Note: the PDK is modified. The flow below ran on ASAP7 with modified .lib files, in which the cells' delays, pin capacitances and power were randomly rescaled. The results are therefore not those of the original ASAP7. The other PDK files (.lef, .gds, wire RC) are unchanged.

**config.mk**
```make
export PLATFORM = asap7
export DESIGN_NAME = pipe_hazard_ctrl
export DESIGN_NICKNAME = d
export VERILOG_FILES = /design/src/rtl/riscv_pkg.sv /design/src/rtl/hazard_detect.sv /design/src/rtl/pipe_hazard_ctrl.sv
export SDC_FILE = /design/constraint.sdc
export NUM_CORES = 1
export LEC_CHECK = 0
export BUFFER_PORTS_ARGS = -buffer_cell BUFx2_ASAP7_75t_R
export CAP_MARGIN = 40
export CORE_UTILIZATION = 37
export CORNER = TC
export CTS_BUF_LIST = BUFx2_ASAP7_75t_R BUFx4_ASAP7_75t_R BUFx8_ASAP7_75t_R
export DETAILED_ROUTE_END_ITERATION = 10
export REMOVE_ABC_BUFFERS = 1
export SLEW_MARGIN = 10
export SYNTH_ARGS = -nofsm -noshare
export SYNTH_HDL_FRONTEND = slang
export SYNTH_SLANG_ARGS = --single-unit
export TC_NLDM_LIB_FILES = /design/modified/asap7sc7p5t_AO_RVT_TT_nldm_211120.lib /design/modified/asap7sc7p5t_INVBUF_RVT_TT_nldm_220122.lib /design/modified/asap7sc7p5t_OA_RVT_TT_nldm_211120.lib /design/modified/asap7sc7p5t_SIMPLE_RVT_TT_nldm_211120.lib /design/modified/asap7sc7p5t_SEQ_RVT_TT_nldm_220123.lib
```
**constraint.sdc**
```tcl
# times in ps, capacitances in fF
create_clock -name clk -period 437 [get_ports clk]
set_clock_uncertainty 20 [all_clocks]
set_input_delay 87.4 -clock clk [delete_from_list [all_inputs] [get_ports clk]]
set_output_delay 87.4 -clock clk [all_outputs]
set_load 2 [all_outputs]
```
**src/rtl/riscv_pkg.sv**
```systemverilog
// Shared pipeline definitions: hazard controller state encodings and the
// default mul/div timeout.
package riscv_pkg;

    typedef enum logic [1:0] {
        ST_RUN        = 2'd0,
        ST_MD_BUSY    = 2'd1,
        ST_REDIR_WAIT = 2'd2
    } hz_state_t;

    localparam int unsigned MD_TIMEOUT_DEFAULT = 64;

endpackage

```
**src/rtl/hazard_detect.sv**
```systemverilog
// Load-use hazard compare between the instruction in ID and a load in EX.
// Purely combinational; x0 as a destination never creates a hazard.
module hazard_detect #(
    parameter int unsigned XLEN_REG = 5
) (
    input  logic [XLEN_REG-1:0] id_rs1,
    input  logic [XLEN_REG-1:0] id_rs2,
    input  logic                id_use_rs1,
    input  logic                id_use_rs2,
    input  logic                ex_memread,
    input  logic [XLEN_REG-1:0] ex_rd,
    output logic                load_use
);

    always_comb begin
        load_use = ex_memread && (ex_rd != '0) &&
                   ((id_use_rs1 && (id_rs1 == ex_rd)) ||
                    (id_use_rs2 && (id_rs2 == ex_rd)));
    end

endmodule

```
**src/rtl/pipe_hazard_ctrl.sv**
```systemverilog
// Pipeline stall/flush controller: load-use bubbles, redirect flushes, fetch
// stalls and multi-cycle mul/div freeze with timeout. PIPE_HAZARD_CTRL_PERF_EN adds counters.
module pipe_hazard_ctrl
    import riscv_pkg::*;
#(
    parameter int unsigned MD_TIMEOUT = MD_TIMEOUT_DEFAULT,
    parameter int unsigned XLEN_REG   = 5
) (
    input  logic                clk,
    input  logic                reset_n,
    input  logic [XLEN_REG-1:0] id_rs1,
    input  logic [XLEN_REG-1:0] id_rs2,
    input  logic                id_use_rs1,
    input  logic                id_use_rs2,
    input  logic                ex_memread,
    input  logic [XLEN_REG-1:0] ex_rd,
    input  logic                ex_redirect,
    input  logic                ex_md_start,
    input  logic                md_done,
    input  logic                imem_ready,
    output logic                pc_en,
    output logic                if_id_en,
    output logic                if_id_flush,
    output logic                id_ex_en,
    output logic                id_ex_flush,
    output logic                ex_mem_flush,
    output logic                md_timeout,
    output logic [1:0]          state_o
`ifdef PIPE_HAZARD_CTRL_PERF_EN
    ,
    output logic [31:0]         stall_cnt,
    output logic [31:0]         flush_cnt
`endif
);

    hz_state_t  state, state_nxt;
    logic [7:0] md_cnt;
    logic       load_use;
    logic       md_expire;
    logic       pc_en_c, if_id_en_c, if_id_flush_c;
    logic       id_ex_en_c, id_ex_flush_c, ex_mem_flush_c, md_timeout_c;

    hazard_detect #(.XLEN_REG(XLEN_REG)) u_hazard_detect (
        .id_rs1     (id_rs1),
        .id_rs2     (id_rs2),
        .id_use_rs1 (id_use_rs1),
        .id_use_rs2 (id_use_rs2),
        .ex_memread (ex_memread),
        .ex_rd      (ex_rd),
        .load_use   (load_use)
    );

    assign md_expire = (state == ST_MD_BUSY) && !md_done &&
                       (md_cnt == 8'(MD_TIMEOUT - 1));

    always_ff @(posedge clk or negedge reset_n) begin
        if (!reset_n) begin
            state <= ST_RUN;
        end else begin
            state <= state_nxt;
        end
    end

    always_ff @(posedge clk or negedge reset_n) begin
        if (!reset_n) begin
            md_cnt <= '0;
        end else if (state == ST_RUN && state_nxt == ST_MD_BUSY) begin
            md_cnt <= '0;
        end else if (state == ST_MD_BUSY) begin
            md_cnt <= md_cnt + 8'd1;
        end
    end

    // RUN priority: redirect > mul/div start > load-use > fetch stall
    always_comb begin
        state_nxt      = state;
        pc_en_c        = 1'b1;
        if_id_en_c     = 1'b1;
        if_id_flush_c  = 1'b0;
        id_ex_en_c     = 1'b1;
        id_ex_flush_c  = 1'b0;
        ex_mem_flush_c = 1'b0;
        md_timeout_c   = 1'b0;
        case (state)
            ST_RUN: begin
                if (ex_redirect) begin
                    if_id_flush_c = 1'b1;
                    id_ex_flush_c = 1'b1;
                    if (!imem_ready) state_nxt = ST_REDIR_WAIT;
                end else if (ex_md_start) begin
                    state_nxt = ST_MD_BUSY;
                end else if (load_use) begin
                    pc_en_c       = 1'b0;
                    if_id_en_c    = 1'b0;
                    id_ex_flush_c = 1'b1;
                end else if (!imem_ready) begin
                    pc_en_c       = 1'b0;
                    if_id_flush_c = 1'b1;
                end
            end
            ST_MD_BUSY: begin
                pc_en_c        = 1'b0;
                if_id_en_c     = 1'b0;
                id_ex_en_c     = 1'b0;
                ex_mem_flush_c = 1'b1;
                if (md_done) begin
                    state_nxt = ST_RUN;
                end else if (md_expire) begin
                    md_timeout_c = 1'b1;
                    state_nxt    = ST_RUN;
                end
            end
            ST_REDIR_WAIT: begin
                pc_en_c       = imem_ready;
                if_id_flush_c = !imem_ready;
                id_ex_flush_c = !imem_ready;
                if (imem_ready) state_nxt = ST_RUN;
            end
            default: state_nxt = ST_RUN;
        endcase
    end

    // Reset overrides outputs combinationally so the pipe is held asynchronously
    assign pc_en        = reset_n & pc_en_c;
    assign if_id_en     = reset_n & if_id_en_c;
    assign id_ex_en     = reset_n & id_ex_en_c;
    assign if_id_flush  = !reset_n | if_id_flush_c;
    assign id_ex_flush  = !reset_n | id_ex_flush_c;
    assign ex_mem_flush = !reset_n | ex_mem_flush_c;
    assign md_timeout   = reset_n & md_timeout_c;
    assign state_o      = state;

`ifdef PIPE_HAZARD_CTRL_PERF_EN
    always_ff @(posedge clk or negedge reset_n) begin
        if (!reset_n) begin
            stall_cnt <= '0;
            flush_cnt <= '0;
        end else begin
            if (!pc_en && stall_cnt != '1) stall_cnt <= stall_cnt + 32'd1;
            if (if_id_flush && flush_cnt != '1) flush_cnt <= flush_cnt + 32'd1;
        end
    end
`endif

endmodule

```
**asap7_excerpts/config.mk**
```make
# From asap7/config.mk (excerpt)
# The design's config.mk overrides what is set with ?=.
export DONT_USE_CELLS          = *x1p*_ASAP7* *xp*_ASAP7*
export DONT_USE_CELLS          += SDF* ICG*
export IO_PLACER_H             ?= M4
export IO_PLACER_V             ?= M5
export MIN_ROUTING_LAYER       ?= M2
export MIN_CLK_ROUTING_LAYER   ?= M4
export MAX_ROUTING_LAYER       ?= M7
```
**asap7_excerpts/tech.lef**
```lef
# From asap7/lef/asap7_tech_1x_201209.lef (excerpt)
LAYER M1
  TYPE ROUTING ;
  DIRECTION VERTICAL ;
  PITCH 0.036 ;
  WIDTH 0.018 ;
END M1
LAYER M2
  TYPE ROUTING ;
  DIRECTION HORIZONTAL ;
  WIDTH 0.018 ;
  PITCH 0.045 0.036 ;
END M2
LAYER M3
  TYPE ROUTING ;
  DIRECTION VERTICAL ;
  PITCH 0.036 ;
  WIDTH 0.018 ;
END M3
LAYER M4
  TYPE ROUTING ;
  DIRECTION HORIZONTAL ;
  PITCH 0.048 ;
  WIDTH 0.024 ;
END M4
LAYER M5
  TYPE ROUTING ;
  DIRECTION VERTICAL ;
  PITCH 0.048 ;
  WIDTH 0.024 ;
END M5
LAYER M6
  TYPE ROUTING ;
  DIRECTION HORIZONTAL ;
  PITCH 0.064 ;
  WIDTH 0.032 ;
END M6
LAYER M7
  TYPE ROUTING ;
  DIRECTION VERTICAL ;
  PITCH 0.064 ;
  WIDTH 0.032 ;
  TYPE ROUTING ;
  DIRECTION VERTICAL ;
END M7
# From asap7/lef/asap7sc7p5t_28_R_1x_220121a.lef (excerpt)
SITE asap7sc7p5t
  CLASS CORE ;
  SIZE 0.054 BY 0.270 ;
END asap7sc7p5t
```
**asap7_excerpts/setRC.tcl**
```tcl
# From asap7/setRC.tcl (excerpt)
# Resistance in kohm and capacitance in fF, per um of wire. Final timing uses extracted values instead.
set_layer_rc -layer M2 -resistance 4.62311E-02 -capacitance 1.84542E-01
set_layer_rc -layer M3 -resistance 3.63251E-02 -capacitance 1.53955E-01
set_layer_rc -layer M4 -resistance 2.03083E-02 -capacitance 1.89434E-01
set_layer_rc -layer M5 -resistance 1.93005E-02 -capacitance 1.71593E-01
set_layer_rc -layer M6 -resistance 1.18619E-02 -capacitance 1.76146E-01
set_layer_rc -layer M7 -resistance 1.25311E-02 -capacitance 1.47030E-01
set_wire_rc -signal -resistance 3.23151E-02 -capacitance 1.73323E-01
set_wire_rc -clock -resistance 5.13971E-02 -capacitance 1.44549E-01
```
**asap7_excerpts/modified/cells.lib**
```liberty
/* modified .lib: these are not the original PDK's values */
/* An excerpt, not the whole library; the values are the modified ones that the flow read. It holds,
   for a selection of cell families, the type with the most instances after synthesis. Some cells of
   the worst setup path after synthesis are included. Some of that path's arcs have their delay
   table, with only the index points near the path's slews and loads. Further tables are examples,
   with their first few index points only. All files have the units and conditions of the first.
   Everything else is left out. */
/* /design/modified/asap7sc7p5t_AO_RVT_TT_nldm_211120.lib (modified) */
library (asap7sc7p5t_AO_RVT_TT_nldm_211120) {
  delay_model : table_lookup;
  capacitive_load_unit (1,ff);
  leakage_power_unit : "1pW";
  time_unit : "1ps";
  voltage_unit : "1V";
  nom_voltage : 0.7;
  lu_table_template (delay_template_7x7_x1) {
    variable_1 : input_net_transition;
    variable_2 : total_output_net_capacitance;
  }
  power_lut_template (power_template_7x7_x1) {
    variable_1 : input_transition_time;
    variable_2 : total_output_net_capacitance;
  }
  cell (AO21x1_ASAP7_75t_R) {
    area : 0.08748;
    leakage_power () {
      value : 174.72;
    }
    pin (Y) {
      direction : output;
      function : "(A1 * A2) + (B)";
      max_capacitance : 46.08;
      timing () {
        related_pin : "A1";
        timing_sense : positive_unate;
        timing_type : combinational;
        cell_rise (delay_template_7x7_x1) {
          index_1 ("5, 10");
          index_2 ("0.72, 1.44");
          values ( \
            "14.4725, 17.3131", \
            "15.4342, 18.2734" \
          );
        }
      }
      internal_power () {
        related_pin : "B";
        when : "(!A1 * !A2)";
        rise_power (power_template_7x7_x1) {
          index_1 ("5, 10, 20");
          index_2 ("0.72, 1.44");
          values ( \
            "0.0889434, 0.0925109", \
            "0.0852826, 0.0886486", \
            "0.0816957, 0.0845325" \
          );
        }
      }
    }
    pin (A1) {
      direction : input;
      capacitance : 0.772875;
      rise_capacitance : 0.772875;
      fall_capacitance : 0.760996;
    }
    pin (A2) {
      direction : input;
      capacitance : 0.792328;
      rise_capacitance : 0.792328;
      fall_capacitance : 0.791758;
    }
    pin (B) {
      direction : input;
      capacitance : 0.793324;
      rise_capacitance : 0.784669;
      fall_capacitance : 0.793324;
    }
  }
}
/* /design/modified/asap7sc7p5t_INVBUF_RVT_TT_nldm_220122.lib (modified) */
library (asap7sc7p5t_INVBUF_RVT_TT_nldm_211120) {
  lu_table_template (delay_template_7x7_x1) {
    variable_1 : input_net_transition;
    variable_2 : total_output_net_capacitance;
  }
  cell (INVx1_ASAP7_75t_R) {
    area : 0.04374;
    leakage_power () {
      value : 74.1803;
    }
    pin (Y) {
      direction : output;
      function : "!A";
      max_capacitance : 46.08;
      timing () {
        related_pin : "A";
        timing_sense : negative_unate;
        timing_type : combinational;
        cell_rise (delay_template_7x7_x1) {
          index_1 ("10, 20, 40");
          index_2 ("0.72, 1.44");
          values ( \
            "11.7441, 15.6815", \
            "15.6508, 20.6126", \
            "21.1814, 27.9431" \
          );
        }
      }
    }
    pin (A) {
      direction : input;
      capacitance : 0.830704;
      rise_capacitance : 0.830704;
      fall_capacitance : 0.830327;
    }
  }
}
/* /design/modified/asap7sc7p5t_OA_RVT_TT_nldm_211120.lib (modified) */
library (asap7sc7p5t_OA_RVT_TT_nldm_211120) {
  lu_table_template (delay_template_7x7_x1) {
    variable_1 : input_net_transition;
    variable_2 : total_output_net_capacitance;
  }
  cell (OA21x2_ASAP7_75t_R) {
    area : 0.10206;
    leakage_power () {
      value : 152.927;
    }
    pin (Y) {
      direction : output;
      function : "(A1 * B) + (A2 * B)";
      max_capacitance : 92.16;
      timing () {
        related_pin : "A1";
        timing_sense : positive_unate;
        timing_type : combinational;
        cell_rise (delay_template_7x7_x1) {
          index_1 ("5, 10");
          index_2 ("1.44, 2.88");
          values ( \
            "21.8763, 25.7012", \
            "23.4537, 27.276" \
          );
        }
      }
    }
    pin (A1) {
      direction : input;
      capacitance : 0.732183;
      rise_capacitance : 0.722231;
      fall_capacitance : 0.732183;
    }
    pin (A2) {
      direction : input;
      capacitance : 0.772056;
      rise_capacitance : 0.77078;
      fall_capacitance : 0.772056;
    }
    pin (B) {
      direction : input;
      capacitance : 0.755903;
      rise_capacitance : 0.755903;
      fall_capacitance : 0.745947;
    }
  }
}
/* /design/modified/asap7sc7p5t_SIMPLE_RVT_TT_nldm_211120.lib (modified) */
library (asap7sc7p5t_SIMPLE_RVT_TT_nldm_211120) {
  lu_table_template (delay_template_7x7_x1) {
    variable_1 : input_net_transition;
    variable_2 : total_output_net_capacitance;
  }
  power_lut_template (power_template_7x7_x1) {
    variable_1 : input_transition_time;
    variable_2 : total_output_net_capacitance;
  }
  cell (AND3x1_ASAP7_75t_R) {
    area : 0.08748;
    leakage_power () {
      value : 95.722;
    }
    pin (Y) {
      direction : output;
      function : "(A * B * C)";
      max_capacitance : 46.08;
      timing () {
        related_pin : "C";
        timing_sense : positive_unate;
        timing_type : combinational;
        cell_rise (delay_template_7x7_x1) {
          index_1 ("20, 40");
          index_2 ("0.72, 1.44, 2.88");
          values ( \
            "34.6276, 39.5918, 48.1644", \
            "38.4871, 43.5732, 52.2745" \
          );
        }
      }
    }
    pin (A) {
      direction : input;
      capacitance : 0.861042;
      rise_capacitance : 0.860089;
      fall_capacitance : 0.861042;
    }
    pin (B) {
      direction : input;
      capacitance : 0.807402;
      rise_capacitance : 0.807402;
      fall_capacitance : 0.790007;
    }
    pin (C) {
      direction : input;
      capacitance : 0.806343;
      rise_capacitance : 0.806343;
      fall_capacitance : 0.787344;
    }
  }
  cell (NAND2x1_ASAP7_75t_R) {
    area : 0.08748;
    leakage_power () {
      value : 139.59;
    }
    pin (Y) {
      direction : output;
      function : "(!A) + (!B)";
      max_capacitance : 46.08;
      timing () {
        related_pin : "A";
        timing_sense : negative_unate;
        timing_type : combinational;
        cell_rise (delay_template_7x7_x1) {
          index_1 ("5, 10, 20");
          index_2 ("0.72, 1.44, 2.88");
          values ( \
            "12.7638, 16.4098, 23.521", \
            "14.8738, 18.6394, 25.7269", \
            "19.3734, 23.068, 30.2434" \
          );
        }
      }
    }
    pin (A) {
      direction : input;
      capacitance : 1.0694;
      rise_capacitance : 1.0694;
      fall_capacitance : 1.03029;
    }
    pin (B) {
      direction : input;
      capacitance : 1.06956;
      rise_capacitance : 1.06795;
      fall_capacitance : 1.06956;
    }
  }
  cell (NOR2x1_ASAP7_75t_R) {
    area : 0.08748;
    leakage_power () {
      value : 121.453;
    }
    pin (Y) {
      direction : output;
      function : "(!A * !B)";
      max_capacitance : 46.08;
      timing () {
        related_pin : "A";
        timing_sense : negative_unate;
        timing_type : combinational;
        cell_rise (delay_template_7x7_x1) {
          index_1 ("5, 10, 20");
          index_2 ("0.72, 1.44");
          values ( \
            "12.5348, 16.324", \
            "14.5655, 18.3847", \
            "17.7898, 22.0395" \
          );
        }
      }
    }
    pin (A) {
      direction : input;
      capacitance : 1.02139;
      rise_capacitance : 0.983018;
      fall_capacitance : 1.02139;
    }
    pin (B) {
      direction : input;
      capacitance : 1.03752;
      rise_capacitance : 1.03752;
      fall_capacitance : 1.035;
    }
  }
  cell (OR5x1_ASAP7_75t_R) {
    area : 0.11664;
    leakage_power () {
      value : 123.684;
    }
    pin (Y) {
      direction : output;
      function : "(A) + (B) + (C) + (D) + (E)";
      max_capacitance : 46.08;
      timing () {
        related_pin : "D";
        timing_sense : positive_unate;
        timing_type : combinational;
        cell_fall (delay_template_7x7_x1) {
          index_1 ("20, 40");
          index_2 ("1.44, 2.88");
          values ( \
            "72.2742, 82.3191", \
            "77.1904, 87.2058" \
          );
        }
      }
    }
    pin (A) {
      direction : input;
      capacitance : 0.64066;
      rise_capacitance : 0.64066;
      fall_capacitance : 0.638968;
    }
    pin (B) {
      direction : input;
      capacitance : 0.582387;
      rise_capacitance : 0.568113;
      fall_capacitance : 0.582387;
    }
    pin (C) {
      direction : input;
      capacitance : 0.580327;
      rise_capacitance : 0.565645;
      fall_capacitance : 0.580327;
    }
    pin (D) {
      direction : input;
      capacitance : 0.581109;
      rise_capacitance : 0.566731;
      fall_capacitance : 0.581109;
    }
    pin (E) {
      direction : input;
      capacitance : 0.627371;
      rise_capacitance : 0.611951;
      fall_capacitance : 0.627371;
    }
  }
  cell (TIEHIx1_ASAP7_75t_R) {
    area : 0.04374;
    leakage_power () {
      value : 1.04343;
    }
    pin (H) {
      direction : output;
      function : "1";
    }
  }
  cell (XNOR2x2_ASAP7_75t_R) {
    area : 0.16038;
    leakage_power () {
      value : 432.863;
    }
    pin (Y) {
      direction : output;
      function : "(A * B) + (!A * !B)";
      max_capacitance : 92.16;
      timing () {
        related_pin : "A";
        timing_sense : positive_unate;
        timing_type : combinational;
        when : "B";
        cell_rise (delay_template_7x7_x1) {
          index_1 ("5, 10");
          index_2 ("1.44, 2.88, 5.76");
          values ( \
            "23.2379, 27.1596, 33.8944", \
            "24.4631, 28.3843, 35.1205" \
          );
        }
      }
      internal_power () {
        related_pin : "B";
        when : "!A";
        rise_power (power_template_7x7_x1) {
          index_1 ("5, 10");
          index_2 ("1.44, 2.88");
          values ( \
            "0.416237, 0.4229", \
            "0.412872, 0.419258" \
          );
        }
      }
    }
    pin (A) {
      direction : input;
      capacitance : 0.962928;
      rise_capacitance : 0.958709;
      fall_capacitance : 0.962928;
    }
    pin (B) {
      direction : input;
      capacitance : 0.930945;
      rise_capacitance : 0.930945;
      fall_capacitance : 0.827412;
    }
  }
}
/* /design/modified/asap7sc7p5t_SEQ_RVT_TT_nldm_220123.lib (modified) */
library (asap7sc7p5t_SEQ_RVT_TT_nldm_220123) {
  lu_table_template (delay_template_7x7) {
    variable_1 : input_net_transition;
    variable_2 : total_output_net_capacitance;
  }
  power_lut_template (passive_power_template_7x1) {
    variable_1 : input_transition_time;
  }
  cell (DFFASRHQNx1_ASAP7_75t_R) {
    area : 0.37908;
    leakage_power () {
      value : 513.628;
    }
    pin (QN) {
      direction : output;
      function : "IQN";
      max_capacitance : 46.08;
      timing () {
        related_pin : "CLK";
        timing_sense : non_unate;
        timing_type : rising_edge;
        cell_fall (delay_template_7x7) {
          index_1 ("5, 10");
          index_2 ("0.72, 1.44, 2.88");
          values ( \
            "47.6078, 52.901, 61.1667", \
            "49.1653, 54.4707, 62.7403" \
          );
        }
      }
    }
    pin (CLK) {
      direction : input;
      capacitance : 0.499931;
      rise_capacitance : 0.499931;
      fall_capacitance : 0.497984;
      internal_power () {
        when : "(!D * !RESETN * !SETN * !QN)";
        rise_power (passive_power_template_7x1) {
          index_1 ("5, 10");
          values ( \
            "0.352458, 0.348623" \
          );
        }
      }
    }
    pin (D) {
      direction : input;
      capacitance : 0.606613;
      rise_capacitance : 0.606613;
      fall_capacitance : 0.603455;
    }
    pin (RESETN) {
      direction : input;
      capacitance : 0.798973;
      rise_capacitance : 0.798973;
      fall_capacitance : 0.79631;
    }
    pin (SETN) {
      direction : input;
      capacitance : 1.16581;
      rise_capacitance : 1.16342;
      fall_capacitance : 1.16581;
    }
    ff (IQN,IQNN) {
      clear : "!SETN";
      clocked_on : "CLK";
      next_state : "!D";
      preset : "!RESETN";
    }
  }
}
```
(results with the modified .lib)
---- Word-level counts from Yosys, hierarchy flattened ----
Cells that the tools add are included.
storage, ports and cells
  word-level logic and storage cells ...... 62
  output and inout bits ................... 9
  input port bits ......................... 24
  flip-flop bits (word level) ............. 10
operators by class
  bitwise operators ....................... 7
  $add $sub $neg .......................... 1
  mux-type cells .......................... 32
  equality and inequality tests ........... 6
  reduce and logical (&&, ||, !) cells .... 14
operators with widths
  kind                 number
  $mux 1               19
  $mux 8               2
  $mux 2               6
  $eq 5x5->1           2
  $add 8x1->8 const B  1
  $eq 8x6->1 const B   1
  $logic_and 1x1->1    7
  $pmux 1 s2           3
  $pmux 2 s3           1
  $reduce_bool 5->1    1
  $and 1x1->1          4
  $eq 2x1->1 const B   2
  $logic_not 1->1      3
  $or 1x1->1           3
  $pmux 1 s3           1
  $eq 2x2->1 const B   1
  $logic_not 2->1      1
  $reduce_bool 2->1    1
  $logic_or 1x1->1     1

---- Logic depth before layout (Yosys ltp) ----
  depth after elaboration ................. 9
  gate-level depth with buffers ........... 5
  mapped depth without buffers ............ 5

---- By module ----
A second synthesis with hierarchy kept.
second synthesis, totals
  cell total of the unflattened synthesis .. 93
  area, all modules ....................... 11.956 um^2
by module, submodules not included
  module            cells each  area each (um^2)  instances
  pipe_hazard_ctrl  77          9.725             1
  hazard_detect     16          2.231             1

---- Worst setup path before layout ----
Ideal clock, no wire load.
  path type ............................... register to output
  start point ............................. register md_cnt[0]
  end point ............................... output md_timeout
  buffers on the path ..................... 0
  setup slack ............................. 68.7 ps
  cell stages (with the launch flop) ...... 5
  arrival ................................. 260.9 ps
  cells stage by stage .................... DFFASRHQNx1 OR3x2 OR5x1 INVx1 AND3x1
on the way
  word-level cells in the longest chain between the ends .. 6
ends and longest elaborated chain
  element                   RTL line                 text
  start: declaration        pipe_hazard_ctrl.sv:37   logic [7:0] md_cnt;
  start signal: assignment  pipe_hazard_ctrl.sv:70   md_cnt <= md_cnt + 8'd1;
  $eq 8x6->1                pipe_hazard_ctrl.sv:54   (md_cnt == 8'(MD_TIMEOUT - 1));
  $logic_and 1x1->1         pipe_hazard_ctrl.sv:53   assign md_expire = (state == ST_MD_BUSY) && !md_done &&
  $mux 1                    pipe_hazard_ctrl.sv:108  end else if (md_expire) begin
  $mux 1                    pipe_hazard_ctrl.sv:106  if (md_done) begin
  $mux 1                    pipe_hazard_ctrl.sv:84   case (state)
  $and 1x1->1               pipe_hazard_ctrl.sv:130  assign md_timeout = reset_n & md_timeout_c;
  end: declaration          pipe_hazard_ctrl.sv:27   output logic md_timeout,
No other way between the ends.

---- Worst setup path in the final report ----
Ends and elaborated chain as after synthesis.

---- The excerpt's cells in the synthesized netlist ----
instances and area
  cell                           number  total area (um^2)
  INVx1                          18      0.787
  AO21x1                         12      1.050
  DFFASRHQNx1                    10      3.791
  XNOR2x2                        10      1.604
  AND3x1                         6       0.525
  NOR2x1                         5       0.437
  OA21x2                         3       0.306
  OR5x1                          2       0.233
  NAND2x1                        2       0.175
  TIEHIx1                        1       0.044
  types not in the excerpt (15)  26      2.814
  all cells                      95      11.766

---- Slew, load and delay along the worst setup path after synthesis ----
Ideal clock, no wire load.
launch
  path type ............................... register to output
  launch clock arrival .................... 0.0 ps
arcs
  cell         timing arc  edge in and out  slew at the input (ps)  fanout  load (fF)  cell delay (ps)
  DFFASRHQNx1  CLK -> QN   rise -> fall     0.0                     3       2.30       56.3
  OR3x2        B -> Y      fall -> fall     30.9                    5       4.02       65.2
  OR5x1        D -> Y      fall -> fall     32.4                    2       1.62       76.6
  INVx1        A -> Y      fall -> rise     31.7                    1       0.81       19.6
  AND3x1       C -> Y      rise -> rise     21.8                    1       2.00       43.3
at the end point
  arrival ................................. 260.9 ps
  data required time ...................... 329.6 ps
  setup slack ............................. 68.7 ps

(results with the modified .lib)
==> metrics.yaml <==
pwr:
  internal_power_uw: 54.8
  power_frac_seq_pct: 39.0
  p_sw_uw: 35.2
  comb_power_share_pct: 45.2
  vdd_drop_max_mv: 3.13
  clkPwrFrac_pct: 15.8
  p_leak_nw: 16.3
  power.density_nw_per_um2: 5460
  p_sw_share_pct: 39.1
  total_power_uw: 90.0
synth:
  synth_area_leaders: "DFFASRHQNx1 (32%), XNOR2x2 (14%), AO21x1 (8.9%)"
  synth_seq_area_share_pct: 32.2
  synthCells: 95
  syn_area_um2: 11.8
  avgSynthCellArea_um2: 0.124
  ys_seq_elements: 10
  yosysTopAreaCellShare_pct: 32.2
  ys_types: 25
  synth-warning-count: 1
  yosysTopAreaCell: "DFFASRHQNx1"
floorplanning:
  dieArea_um2: 58.4
  core_um2: 30.0
  die_w_um: 7.64
  die_h_um: 7.64
  ios: 33
  start_util_pct: 39.2
  row_count: 20
placement:
  dpl_cell_area_um2: 15.7
  io_buffers: 32
  placedCellCount: 177
  gp_congestion: 0.490
  place_ws_ps: 25.6
  dp_hpwl_um: 215
route:
  routedWlPerCell_um: 1.35
  drc: 0
  antenna_left: 0
  dr_wl_m4_um: 26
  avgViaCountPerCell: 5.35
  vias: 989
  dr.pass1.iters: 2
  routed_wl_um: 249
  wl_m3_um: 128
  drtIter0Drc: 4
  top_signal_layer_used: "M5"
  wl_m2_um: 80
setup_path:
  r2r_slack_ps: 94
  crit_type: "reg2out"
  worstPathRequired_ps: 330
  crit_path_start_kind: "register"
  cp.arrival_ps: 342
  reg2reg_from: "md_cnt[0]"
  r2r_cells: 5
  endpoint_kind: "primary output"
  critical_path.max_stage_delay_ps: 75
  slowest_stage: "OR5x1"
  worstPathCellList: "OR3x2 > OR5x1 > INVx1 > AND3x1 > BUFx3"
  crit_path_max_fanout: 5
  r2r-end: "md_cnt[7]"
global_routing:
  grt_pass1_vias: 1010
  grt_pass1_wl_um: 419
  grt_max_degree: 9
  overflow: 0
  grt_usage_pct: 5.68
run_status:
  outcome: "complete, but fails checks"
  failed_checks: "setup timing"
clock_network:
  path_clk_slew_ps: 24
  cts_root_buf: "BUFx2"
  hold_buffers: 0
  clock-sinks: 10
  cts-htree-levels: 1
  clk_latency_ps: 53
  clock_path_buffers: 2
  cts_tree: "built"
  numCtsBuffers: 3
timing:
  setup_slack_ps: -12.7
  setup_viol_count_final: 1
  max-slew-margin-rel_pct: 76.7
  hold_slack_ps: 16.4
  final_hold_viol_count: 0
  min_period_over_period_pct: 103
  slew_violations: 0
  setup-tns-final_ps: -12.7
  min_period_ps: 450
  rsz0062_at_grt: "yes"
  achievable-frequency_mhz: 2220
  worstMarginPinSlew_ps: 74.4
layout:
  antenna_cells: 0
  final_core_util_pct: 54.9
  design_area_um2: 16.5
  area_growth_pct: 40.1
  layout.nets: 171
  final_common_cell: "BUFx2"
  drive_above_1_share_pct: 49.0
  layout_common_cells: "BUFx2 (34), INVx1 (17), AO21x1 (12)"
  final_cell_count_no_fill: 185
worst_hold_path:
  hold_class: "in2async"
job:
  cap_violations: 0
==> logic make-up after synthesis <==
group / Yosys count / share of synthesized area (%)
other cells: 1 / 0.372
flops: 10 / 32.2
xor+xnor: 10 / 13.6
simple gates: 31 / 25.7
buf+inv: 19 / 7.31
compound gates: 24 / 20.8
==> cell type report <==
type / instances / area [um^2]
Tap cell: 40 / 1.17
Fill cell: 189 / 13.5
Sequential cell: 10 / 3.79
Clock buffer: 3 / 0.219
Inverter: 19 / 0.875
Tie cell: 10 / 0.437
Timing Repair Buffer: 38 / 2.87
Multi-Input combinational cell: 65 / 7.13
==> flip-flops by register name, indices dropped and copies added, names as in the netlist <==
name,count
md_cnt,8
state_o,2
==> power by group through the flow <==
stage,Sequential (mW),Combinational [mW],Clock [mW]
floorplan,0.0363,0.0265,0
global placement,0.0370,0.0355,0
detailed placement,0.0369,0.0357,0
CTS,0.0352,0.0405,0.0149
global route,0.0354,0.0426,0.0161
finish,0.0351,0.0407,0.0142
==> layer usage <==
| metal | track usage (%) | vias to the layer above |
|---|---|---|
| M2 | 9.27 | 500 |
| M6 | 0 | 0 |
| M3 | 12.7 | 59 |
| M4 | 3.18 | 19 |
| M5 | 2.53 | 0 |
| M7 | 0 | - |
| M1 | - | 411 |
==> worst max path at each step <==
stage               slack [ps]          to      start
floorplan                   69  md_timeout  md_cnt[0]
global placement            26    if_id_en   ex_rd[1]
detailed placement          26    if_id_en   ex_rd[1]
CTS                        -15  md_timeout  md_cnt[0]
global route               -24  md_timeout  md_cnt[0]
finish                     -13  md_timeout  md_cnt[0]
==> cells in the mapped netlist <==
master	instances
AND2x2	5
AND3x1	6
AND4x1	2
AO21x1	12
AO21x2	1
AO221x1	1
AO32x1	2
DFFASRHQNx1	10
INVx1	18
INVx3	1
NAND2x1	2
NAND3x1	1
NOR2x1	5
OA211x2	2
OA21x2	3
OAI21x1	2
OAI22x1	1
OR2x2	2
OR2x6	1
OR3x1	2
OR3x2	2
OR4x2	1
OR5x1	2
TIEHIx1	1
XNOR2x2	10
==> what timing repair did <==
item,CTS,global route
cloned,0,0
setup buffers,4,1
endpoints found under the setup margin,2,2
pin swaps,2,0
gates resized for setup,3,0
==> worst max-delay path, delay by kind of cell (launching register included) <==
family | cells | cell delay (ps)
AND/OR/NAND/NOR | 3 | 179
flip-flops | 1 | 61
buffers and inverters | 2 | 49
No activity file was read; power rests on OpenSTA's default activity.
